<file path="src/rtl/sram_ctrl_pkg.sv">
// Shared types and constants for the Wishbone-to-async-SRAM controller.
package sram_ctrl_pkg;

   localparam int WAIT_W = 4;

   typedef enum logic [2:0] {
      IDLE,
      RD,
      WSETUP,
      WPULSE,
      WHOLD
   } state_e;

   // Parameter sanity: whole byte lanes, wait counts fit the wait counter.
   function automatic bit cfg_ok(input int dw, input int rd_wait, input int wr_wait);
      return (dw > 0) && (dw % 8 == 0) &&
             (rd_wait >= 0) && (rd_wait < 2**WAIT_W) &&
             (wr_wait >= 0) && (wr_wait < 2**WAIT_W);
   endfunction

endpackage

</file>
<file path="src/rtl/sram_ctrl.sv">
// Wishbone B4 pipelined slave driving an asynchronous SRAM with fully
// registered strobes, programmable wait states and abort on CYC_I negation.
module sram_ctrl
   import sram_ctrl_pkg::*;
#(
   parameter int DW      = 16,
   parameter int AW      = 19,
   parameter int RD_WAIT = 1,
   parameter int WR_WAIT = 1
) (
   input  logic              clk_i,
   input  logic              reset_i,
   input  logic              cyc_i,
   input  logic              stb_i,
   input  logic              we_i,
   input  logic [DW/8-1:0]   sel_i,
   input  logic [AW-1:0]     adr_i,
   input  logic [DW-1:0]     dat_i,
   output logic              ack_o,
   output logic [DW-1:0]     dat_o,
   output logic              stall_o,
   output logic              _sram_ce,
   output logic              _sram_we,
   output logic              _sram_oe,
   output logic [DW/8-1:0]   _sram_bs,
   output logic [AW-1:0]     sram_a,
   output logic [DW-1:0]     sram_d_out,
   output logic              sram_d_oe,
   input  logic [DW-1:0]     sram_d_in
);

   localparam int NB = DW / 8;

   if (!cfg_ok(DW, RD_WAIT, WR_WAIT)) begin : g_cfg_err
      $error("sram_ctrl: DW must be a multiple of 8 and wait states 0..15");
   end

   state_e            state_q, state_n;
   logic [WAIT_W-1:0] cnt_q, cnt_n;
   logic              live_q, live_n;
   logic              done_q, done_n;
   logic              accept;
   logic              cap_rd;

   // live tracks whether the master kept CYC_I up for the whole transfer.
   always_comb begin
      state_n = state_q;
      cnt_n   = cnt_q;
      live_n  = live_q;
      done_n  = 1'b0;
      accept  = 1'b0;
      cap_rd  = 1'b0;
      if (state_q != IDLE && !cyc_i) live_n = 1'b0;
      unique case (state_q)
         IDLE: begin
            if (cyc_i && stb_i) begin
               accept = 1'b1;
               live_n = 1'b1;
               if (we_i) begin
                  state_n = WSETUP;
               end else begin
                  state_n = RD;
                  cnt_n   = WAIT_W'(RD_WAIT);
               end
            end
         end
         RD: begin
            if (cnt_q == '0) begin
               state_n = IDLE;
               cap_rd  = 1'b1;
               done_n  = live_n;
            end else begin
               cnt_n = cnt_q - WAIT_W'(1);
            end
         end
         WSETUP: begin
            state_n = WPULSE;
            cnt_n   = WAIT_W'(WR_WAIT);
         end
         WPULSE: begin
            if (cnt_q == '0) state_n = WHOLD;
            else             cnt_n   = cnt_q - WAIT_W'(1);
         end
         WHOLD: begin
            state_n = IDLE;
            done_n  = live_n;
         end
         default: state_n = IDLE;
      endcase
   end

   always_ff @(posedge clk_i or negedge reset_i) begin
      if (!reset_i) begin
         state_q <= IDLE;
         cnt_q   <= '0;
         live_q  <= 1'b0;
         done_q  <= 1'b0;
      end else begin
         state_q <= state_n;
         cnt_q   <= cnt_n;
         live_q  <= live_n;
         done_q  <= done_n;
      end
   end

   // Strobes are decoded from the next state so every pad-facing signal is a flop.
   always_ff @(posedge clk_i or negedge reset_i) begin
      if (!reset_i) begin
         _sram_ce   <= 1'b1;
         _sram_oe   <= 1'b1;
         _sram_we   <= 1'b1;
         sram_d_oe  <= 1'b0;
         stall_o    <= 1'b0;
         _sram_bs   <= {NB{1'b1}};
         sram_a     <= '0;
         sram_d_out <= '0;
         dat_o      <= '0;
      end else begin
         _sram_ce  <= (state_n == IDLE);
         _sram_oe  <= (state_n != RD);
         _sram_we  <= (state_n != WPULSE);
         sram_d_oe <= (state_n == WSETUP) || (state_n == WPULSE) || (state_n == WHOLD);
         stall_o   <= (state_n != IDLE);
         if (accept) begin
            _sram_bs   <= ~sel_i;
            sram_a     <= adr_i;
            sram_d_out <= dat_i;
         end
         if (cap_rd) dat_o <= sram_d_in;
      end
   end

   assign ack_o = done_q & cyc_i;

endmodule

</file>
<file path="config.mk">
export PLATFORM = asap7
export DESIGN_NAME = sram_ctrl
export DESIGN_NICKNAME = d
export VERILOG_FILES = /design/src/rtl/sram_ctrl_pkg.sv /design/src/rtl/sram_ctrl.sv
export SDC_FILE = /design/constraint.sdc
export NUM_CORES = 1
export LEC_CHECK = 0
export ABC_AREA = 1
export BUFFER_PORTS_ARGS = -buffer_cell BUFx2_ASAP7_75t_R
export CAP_MARGIN = 20
export CORE_AREA = 1 1 11.3 11.5
export CORNER = TC
export DETAILED_ROUTE_END_ITERATION = 16
export DIE_AREA = 0 0 12.3 12.5
export GPL_TIMING_DRIVEN = 0
export PLACE_DENSITY = 0.81
export REMOVE_ABC_BUFFERS = 1
export SYNTH_ARGS = -nofsm -noshare
export SYNTH_HDL_FRONTEND = slang
export SYNTH_SLANG_ARGS = --single-unit
</file>
<file path="constraint.sdc">
# times in ps, capacitances in fF
create_clock -name clk_i -period 580 [get_ports clk_i]
set_clock_uncertainty 10 [all_clocks]
set_input_delay 58 -clock clk_i [delete_from_list [all_inputs] [get_ports clk_i]]
set_output_delay 58 -clock clk_i [all_outputs]
set_load 2 [all_outputs]
</file>
==> out/results.ini, run 1 <==
[cells_and_area]
antenna_cells = 0
synthToLayoutAreaGrowth_pct = 33.7
drive_above_1_share_pct = 32.9
fin_nets = 568
nFillCells = 519

[sta]
post-route-min-period_ps = 395
max_slew_margin_pct = 43.2
max_freq_ghz = 2.53
fin_crit_sh_pct = 68.2
tightestPinTransition_ps = 182
rsz0062_at_grt = false
finalHoldViolCount = 0
final-max-slew-violation-count = 0
final.setup.tns_ps = 0
finalSetupViolCount = 0
fin_ws_ps = 185

[synthesis]
post_synth_instance_area_um2 = 45.2
yosysUniqueCellTypes = 23
synth_ff_type = DFFASRHQNx1
synth-async-reset-ratio_pct = 100
synthTopCellsByArea = DFFASRHQNx1, AO21x1, AND3x1, INVx1, NOR2x1
synth_common_cells = INVx1, DFFASRHQNx1, AO21x1, AND3x1, NOR2x1
synth.top_cell.area_share_pct = 56.2
synth_top_area_cell = DFFASRHQNx1
yosys_register_bits = 67
synthCells = 311
syn_area_per_cell_um2 = 0.145
yosysMostFrequentCell = INVx1
ys_warn_count = 1
ys_seq_area_share_pct = 56.2

[worst_setup_path]
crit_buf_inv = 1
worstPathRequired_ps = 611
cp-end-kind = flip-flop
critPathMaxStageDelay_ps = 94
worstPathArrival_ps = 427
crit_chain = NAND3x2 -> INVx4 -> NAND2x2 -> OAI21x1 -> NOR2x2
cp_slowest_cell = DFFASRHQNx1
cp_max_fo = 42
crit_type = flip-flop to flip-flop
crit_family = simple AND/OR/NAND/NOR gates
start_kind = flip-flop

[floorplanning]
die_x_um = 12.3
rows = 38
dieHeight_um = 12.5
dieArea_um2 = 154
io_pins = 117
initial_core_util_pct = 42.9
core_um2 = 105

[clock_tree]
postCtsSetupRepairBufs = 0
cts_tree = built
clockBufferDepth = 2
cts_buffers = 9
cts.sinks = 67
cts_root_buf = BUFx2
clkTransAtPathRegs_ps = 34
insertion_delay_ps = 63
h-tree-depth = 3

[place]
dp_hpwl_um = 666
gp_congestion = 0.525
pre_cts_ws_ps = 203
portBuffers = 116

[grt]
grt_overflow = 0
grt_usage_pct = 7.40
first_global_vias = 3292
grt_max_degree = 68
grt_pass1_wl_mm = 1.45

[drt]
wl_per_cell_um = 1.56
drt-total-wl_um = 920
dr.pass1.iters = 4
first_iter_violations = 63
viasPerCell = 5.72
routed-wl-m3_um = 442
route.detailed.drc = 0
via_count = 3373
dr_wl_m4_um = 73
antenna_left = 0
m2_length_um = 302
top_layer = M5

[pwr]
ir_worst_vdd_uv = 3820
p_per_area_mw_per_mm2 = 10600
power_uw = 640
leakagePower_uw = 0.0375

[flow_run]
max_cap_violations = 0

[outcome]
status = finished clean

[hold_path]
hp-class = primary input to flip-flop

registers in the layout, indices dropped and copies added, names as in the netlist:
| signal | cells |
|---|---|
| state_q | 3 |
| _sram_oe | 1 |
| cnt_q | 4 |
| dat_o | 16 |
| done_q | 1 |
| sram_d_out | 16 |
| _sram_bs | 2 |
| sram_a | 19 |
| _sram_we | 1 |
| _sram_ce | 1 |
| stall_o | 1 |
| live_q | 1 |
| sram_d_oe | 1 |
worst register-to-register path: stages (launching register included):
cell	delay, ps
DFFASRHQNx1	94
NAND3x2	37
INVx4	37
NAND2x2	99
OAI21x1	73
NOR2x2	24
placed cells by master, fill, tap and decap left out:
cell type    synthesis  layout
NOR3x1               2       2
NAND3x2              1       1
AOI21x1              2       2
NOR2x2               4       4
INVx2                1       1
INVx1               70      70
AND4x1               1       1
NOR2x1              23      23
NAND2x2              2       2
OAI21x1              7       7
NAND2x1              9       9
AO21x1              56      56
BUFx16f              0       1
NAND3x1              5       5
DFFASRHQNx1         67      67
AND3x1              36      36
TIEHIx1              1      67
INVx3                3       5
BUFx8                0       1
BUFx2                6     147
BUFx12f              0       1
AND2x2               2       2
INVx4                1       1
OA21x2               3       3
routing by layer:
layer	global-route usage, %	vias to the layer above
M1	-	1288
M4	2.25	93
M6	0	0
M7	0	-
M5	5.01	0
M2	14.1	1773
M3	15.1	219
power by group:
group / switching [uW] / leakage, uW / internal [uW]
Combinational: 183 / 0.0251 / 136
Clock: 45.1 / 0.00121 / 27.6
Sequential: 31.5 / 0.0112 / 217
Total: 259 / 0.0375 / 381
metrics by stage:
| step | instance area (um^2) | hold WS [ps] | std cells | util [%] |
|---|---|---|---|---|
| final | 60.4 | 10.7 | 590 | 57.3 |
| after global routing | 60.4 | 3.59 | 590 | 57.3 |
| after CTS | 59.0 | 0.199 | 577 | 56.0 |
| after detailed placement | 57.2 | 59.7 | 554 | 54.3 |
| after global placement | 57.2 | 59.2 | 554 | 54.3 |
| after floorplan | 46.5 | 21.3 | 362 | - |
kinds of logic after synthesis:
logic type,share of synthesized area (%)
AOI/OAI and AO/OA,13.9
buffers and inverters,10.9
DFF,56.2
other,0.0969
and+or+nand+nor,18.9
final cells by class:
class	count	area, um^2	share of cell area, %
clock buffer	13	1.05	1.74
clock inverter	2	0.146	0.242
inverter	75	3.43	5.68
multi-input combinational	153	14.8	24.5
sequential	67	25.4	42.1
tap	76	2.22	3.67
tie	67	2.93	4.86
timing repair buffer	137	10.4	17.3
what timing repair did:
action | in CTS | in global routing
gates resized for setup | 0 | 0
hold endpoints to repair | 8 | 31
hold buffers | 8 | 11
worst paths after layout:
check,start,slack (ps),cells after the start,endpoint
worst max-delay path,state_q[2],185,5,_sram_ce
worst min-delay path,we_i,11,3,state_q[1]
min in group asynchronous,reset_i,11,2,sram_a[9]
max in group asynchronous,reset_i,427,4,_sram_ce
worst min register to register,live_q,55,2,done_q
worst max register to register,state_q[2],185,5,_sram_ce
(Power assumes the default switching activity.)
==> inputs of run 2 (changes only) <==
clock period = 400 ps   (was 580 ps; I/O delays follow)
==> out/results.ini, run 2 (synthesis results as in run 1) <==
[drt]
viasPerCell = 5.71  ; was 5.72
drt-total-wl_mm = 1.04  ; was 920 um
antenna_left = 0  ; unchanged
first_iter_violations = 74  ; was 63
m2_length_um = 320  ; was 302 um
route.detailed.drc = 0  ; unchanged
routed-wl-m3_um = 541  ; was 442 um
wl_per_cell_um = 1.60  ; was 1.56 um
via_count = 3693  ; was 3373
dr_wl_m4_um = 81  ; was 73 um
dr.pass1.iters = 4  ; unchanged

[grt]
grt_pass1_wl_mm = 1.59  ; was 1.45 mm
grt_overflow = 0  ; unchanged
first_global_vias = 3583  ; was 3292
grt_max_degree = 68  ; unchanged
grt_usage_pct = 8.14  ; was 7.40%

[worst_setup_path]
crit_chain = NAND3x2 -> INVx4 -> NAND2x2 -> OAI21x1 -> NOR2x2  ; unchanged
cp_max_fo = 38  ; was 42
crit_type = flip-flop to flip-flop  ; unchanged
cp-end-kind = flip-flop  ; unchanged
crit_buf_inv = 1  ; unchanged
critPathMaxStageDelay_ps = 93  ; was 94 ps
worstPathArrival_ps = 375  ; was 427 ps
cp_slowest_cell = DFFASRHQNx1  ; unchanged
worstPathRequired_ps = 432  ; was 611 ps
start_kind = flip-flop  ; unchanged
crit_family = simple AND/OR/NAND/NOR gates  ; unchanged

[sta]
fin_crit_sh_pct = 85.8  ; was 68.2%
max_freq_ghz = 2.91  ; was 2.53 GHz
final.setup.tns_ps = 0  ; unchanged
post-route-min-period_ps = 343  ; was 395 ps
final-max-slew-violation-count = 0  ; unchanged
max_slew_margin_pct = 46.8  ; was 43.2%
finalSetupViolCount = 0  ; unchanged
finalHoldViolCount = 0  ; unchanged
timing.hold.ws_ps = 7.43  ; was 10.7 ps
fin_ws_ps = 56.9  ; was 185 ps
rsz0062_at_grt = false  ; unchanged
tightestPinTransition_ps = 170  ; was 182 ps

[cells_and_area]
largest_reg_flops = 19  ; unchanged
mostFrequentLayoutCells = BUFx2, INVx1, DFFASRHQNx1, TIEHIx1, AO21x1  ; unchanged
regMostFlops = sram_a  ; unchanged
reg_top3 = sram_a (19), dat_o (16), sram_d_out (16)  ; unchanged
fin_nets = 625  ; was 568
synthToLayoutAreaGrowth_pct = 43.0  ; was 33.7%
antenna_cells = 0  ; unchanged
nFillCells = 497  ; was 519
drive_above_1_share_pct = 39.4  ; was 32.9%
final_common_cell = BUFx2  ; unchanged

[floorplanning]
initial_core_util_pct = 42.9  ; unchanged
io_pins = 117  ; unchanged
rows = 38  ; unchanged
dieArea_um2 = 154  ; unchanged
dieHeight_um = 12.5  ; unchanged
die_x_um = 12.3  ; unchanged
core_um2 = 105  ; unchanged

[pwr]
p_per_area_mw_per_mm2 = 14600  ; was 10600 mW/mm^2
leakagePower_uw = 0.0415  ; was 0.0375 uW
power_uw = 944  ; was 640 uW
ir_worst_vdd_uv = 5380  ; was 3820 uV

[clock_tree]
insertion_delay_ps = 62  ; was 63 ps
clkTransAtPathRegs_ps = 32  ; was 34 ps
cts_tree = built  ; unchanged
cts_resized = 0  ; unchanged
cts.sinks = 67  ; unchanged
cts_root_buf = BUFx2  ; unchanged
clockBufferDepth = 2  ; unchanged
h-tree-depth = 3  ; unchanged
cts_buffers = 9  ; unchanged

[outcome]
status = finished clean  ; unchanged

[place]
pre_cts_ws_ps = 30.0  ; was 203 ps
dp_hpwl_um = 666  ; unchanged
gp_congestion = 0.525  ; unchanged
portBuffers = 116  ; unchanged

[hold_path]
hp-class = primary input to flip-flop  ; unchanged

[flow_run]
max_cap_violations = 0  ; unchanged

-- run 2: worst reg2reg max path: stages (launching register included) --
cell	delay [ps]
DFFASRHQNx1	93
NAND3x2	37
INVx4	37
NAND2x2	77
OAI21x1	46
NOR2x2	23
-- run 2: worst paths after layout --
check                                 from    endpoint  slack, ps  depth (start not counted)
max in group asynchronous          reset_i    _sram_ce        312                          4
min in group asynchronous          reset_i  sram_a[10]         15                          4
worst max-delay path            state_q[2]    _sram_ce         57                          5
worst min register to register      live_q      done_q         54                          2
worst min-delay path                 cyc_i      done_q          7                          4
worst max register to register  state_q[2]    _sram_ce         57                          5
-- run 2: metal layers --
layer | vias to the layer above | share of wire [%] | GRT usage (%)
M7 | - | 0 | 0
M6 | 2 | 0 | 0
M5 | 2 | 8.9 | 4.98
M4 | 93 | 7.8 | 2.28
M3 | 242 | 52 | 17.8
M2 | 1951 | 31 | 14.9
M1 | 1403 | - | -
-- run 2: cell type report --
cell class / instances / area (um^2) / area share (%)
Clock buffer: 13 / 1.05 / 1.63
Clock inverter: 2 / 0.146 / 0.226
Inverter: 75 / 3.43 / 5.30
Multi-Input combinational cell: 154 / 14.9 / 23.0
Sequential cell: 67 / 25.4 / 39.3
Tap cell: 76 / 2.22 / 3.43
Tie cell: 67 / 2.93 / 4.54
Timing Repair Buffer: 193 / 14.6 / 22.6
-- run 2: timing repair --
item,4_1_cts,5_1_grt
setup buffers,0,0
endpoints found under the hold margin,55,60
hold buffers,66,9
setup endpoints to repair,0,5
-- run 2: per-stage QoR --
step                      instances  area, um^2  util, %
final                           647        64.6     61.4
after global routing            647        64.6     61.4
after CTS                       635        63.2     60.0
after detailed placement        554        57.2     54.3
after global placement          554        57.2     54.3
after floorplan                 362        46.5        -
-- run 2: power by group --
part           total, uW  switching, uW  leakage (uW)  internal, uW
registers            361           46.6        0.0112           315
logic                477            273        0.0291           204
clock network        106           65.9       0.00121          40.1
total                944            385        0.0415           559
==> inputs of run 3 (changes only) <==
RECOVER_POWER = 50   (was not set)
==> out/results.ini, run 3 (synthesis results as in run 1) <==
[flow_run]
max_cap_violations = 0  ; unchanged

[worst_setup_path]
r2r_slack_ps = 54  ; was 57 ps
cp_max_fo = 38  ; unchanged
r2r_end = _sram_ce  ; unchanged
worstPathArrival_ps = 378  ; was 375 ps
critPathMaxStageDelay_ps = 94  ; was 93 ps
cp-end-kind = flip-flop  ; unchanged
crit_chain = NAND3x2 -> INVx4 -> NAND2x2 -> OAI21x1 -> NOR2x2  ; unchanged
timing.rr.start = state_q[2]  ; unchanged
reg2reg_depth = 5  ; unchanged
worstPathRequired_ps = 432  ; about the same
cp_slowest_cell = DFFASRHQNx1  ; unchanged
crit_type = flip-flop to flip-flop  ; unchanged
start_kind = flip-flop  ; unchanged

[drt]
routed-wl-m3_um = 540  ; was 541 um
dr_wl_m4_um = 82  ; was 81 um
via_count = 3692  ; was 3693
drt-total-wl_mm = 1.04  ; about the same
dr.pass1.iters = 3  ; was 4
wl_per_cell_um = 1.61  ; was 1.60 um
first_iter_violations = 85  ; was 74
route.detailed.drc = 0  ; unchanged
antenna_left = 0  ; unchanged
viasPerCell = 5.71  ; about the same
m2_length_um = 323  ; was 320 um

[clock_tree]
cts_resized = 0  ; unchanged
clockBufferDepth = 2  ; unchanged
cts_buffers = 9  ; unchanged
postCtsSetupRepairBufs = 0  ; unchanged
insertion_delay_ps = 63  ; was 62 ps
cts.sinks = 67  ; unchanged
cts_root_buf = BUFx2  ; unchanged
cts_tree = built  ; unchanged
h-tree-depth = 3  ; unchanged
clkTransAtPathRegs_ps = 33  ; was 32 ps

[floorplanning]
initial_core_util_pct = 42.9  ; unchanged
dieArea_um2 = 154  ; unchanged
core_um2 = 105  ; unchanged
dieHeight_um = 12.5  ; unchanged
io_pins = 117  ; unchanged
rows = 38  ; unchanged
die_x_um = 12.3  ; unchanged

[outcome]
status = finished clean  ; unchanged

[grt]
grt_overflow = 0  ; unchanged
grt_usage_pct = 8.14  ; unchanged
grt_pass1_wl_mm = 1.59  ; unchanged
first_global_vias = 3583  ; unchanged
grt_max_degree = 68  ; unchanged

[cells_and_area]
multi_input_area_um2 = 14.8  ; was 14.9 um^2
reg_top3 = sram_a (19), dat_o (16), sram_d_out (16)  ; unchanged
postLayoutCellArea_um2 = 64.0  ; was 64.6 um^2
nFillCells = 503  ; was 497
mostFrequentLayoutCells = BUFx2, INVx1, DFFASRHQNx1, TIEHIx1, AO21x1  ; unchanged
synthToLayoutAreaGrowth_pct = 41.8  ; was 43.0%
largest_reg_flops = 19  ; unchanged
drive_above_1_share_pct = 39.2  ; was 39.4%
post-route-util_pct = 60.8  ; was 61.4%
final_common_cell = BUFx2  ; unchanged
antenna_cells = 0  ; unchanged
regMostFlops = sram_a  ; unchanged
regArea_um2 = 25.4  ; unchanged
fin_nets = 625  ; unchanged

[pwr]
leakagePower_uw = 0.0406  ; was 0.0415 uW
ir_worst_vdd_uv = 5380  ; about the same
p_per_area_mw_per_mm2 = 14700  ; was 14600 mW/mm^2

[hold_path]
hp-class = primary input to flip-flop  ; unchanged
worstHoldStart = cyc_i  ; unchanged
hold_path_depth = 4  ; unchanged
min_delay_worst_endpoint = live_q  ; was done_q

[sta]
finalSetupViolCount = 0  ; unchanged
fin_crit_sh_pct = 86.4  ; was 85.8%
final.setup.tns_ps = 0  ; unchanged
final-max-slew-violation-count = 0  ; unchanged
max_freq_ghz = 2.89  ; was 2.91 GHz
finalHoldViolCount = 0  ; unchanged
max_slew_margin_pct = 46.7  ; was 46.8%
rsz0062_at_grt = false  ; unchanged
timing.hold.ws_ps = 7.16  ; was 7.43 ps
fin_ws_ps = 54.2  ; was 56.9 ps
post-route-min-period_ps = 346  ; was 343 ps
tightestPinTransition_ps = 171  ; was 170 ps

[place]
portBuffers = 116  ; unchanged
gp_congestion = 0.525  ; unchanged
place_area_um2 = 57.2  ; unchanged
pre_cts_ws_ps = 30.0  ; unchanged
dp_hpwl_um = 666  ; unchanged

-- run 3: power by group --
group | total [uW] | switching (uW) | leakage [uW] | internal (uW)
registers | 360 | 45.7 | 0.0112 | 315
clock network | 106 | 66.0 | 0.00121 | 40.1
logic | 475 | 273 | 0.0281 | 203
total | 942 | 384 | 0.0406 | 557
-- run 3: area by class of cell --
class / count / area share [%]
clock buffers: 13 / 1.64
well taps: 76 / 3.46
inverters: 75 / 5.35
flip-flops and latches: 67 / 39.7
multi-input cells: 154 / 23.1
clock inverters: 2 / 0.228
tie cells: 67 / 4.58
repair buffers: 193 / 22.0
-- run 3: how the worst max path moves through the flow --
stage | endpoint | cells past startpoint | startpoint
2_1_floorplan | _sram_ce | 5 | state_q[2]
3_3_place_gp | _sram_ce | 5 | state_q[2]
3_5_place_dp | _sram_ce | 5 | state_q[2]
4_1_cts | _sram_ce | 5 | state_q[2]
5_1_grt | cnt_q[2] | 6 | state_q[2]
6_report | _sram_ce | 5 | state_q[2]
-- run 3: stage by stage --
step | cells | power, uW
global route | 647 | 979
detailed placement | 554 | 827
CTS | 635 | 941
floorplan | 362 | 688
global placement | 554 | 820
finish | 647 | 942
-- run 3: worst max-delay path, delay by kind of cell, from the launching register on --
kind,cells,cell delay [ps]
buffers and inverters,1,38
AO/OA/AOI/OAI,1,45
flip-flops,1,94
AND/OR/NAND/NOR,3,125
-- run 3: layer usage --
layer	track usage, %	vias to the layer above
M6	0	2
M3	17.8	247
M5	4.98	2
M2	14.9	1942
M7	0	-
M1	-	1403
M4	2.28	96
-- run 3: what timing repair did --
action | 4_1_cts | 5_1_grt
setup endpoints to repair | 0 | 5
hold endpoints to repair | 55 | 60
hold buffers | 66 | 9
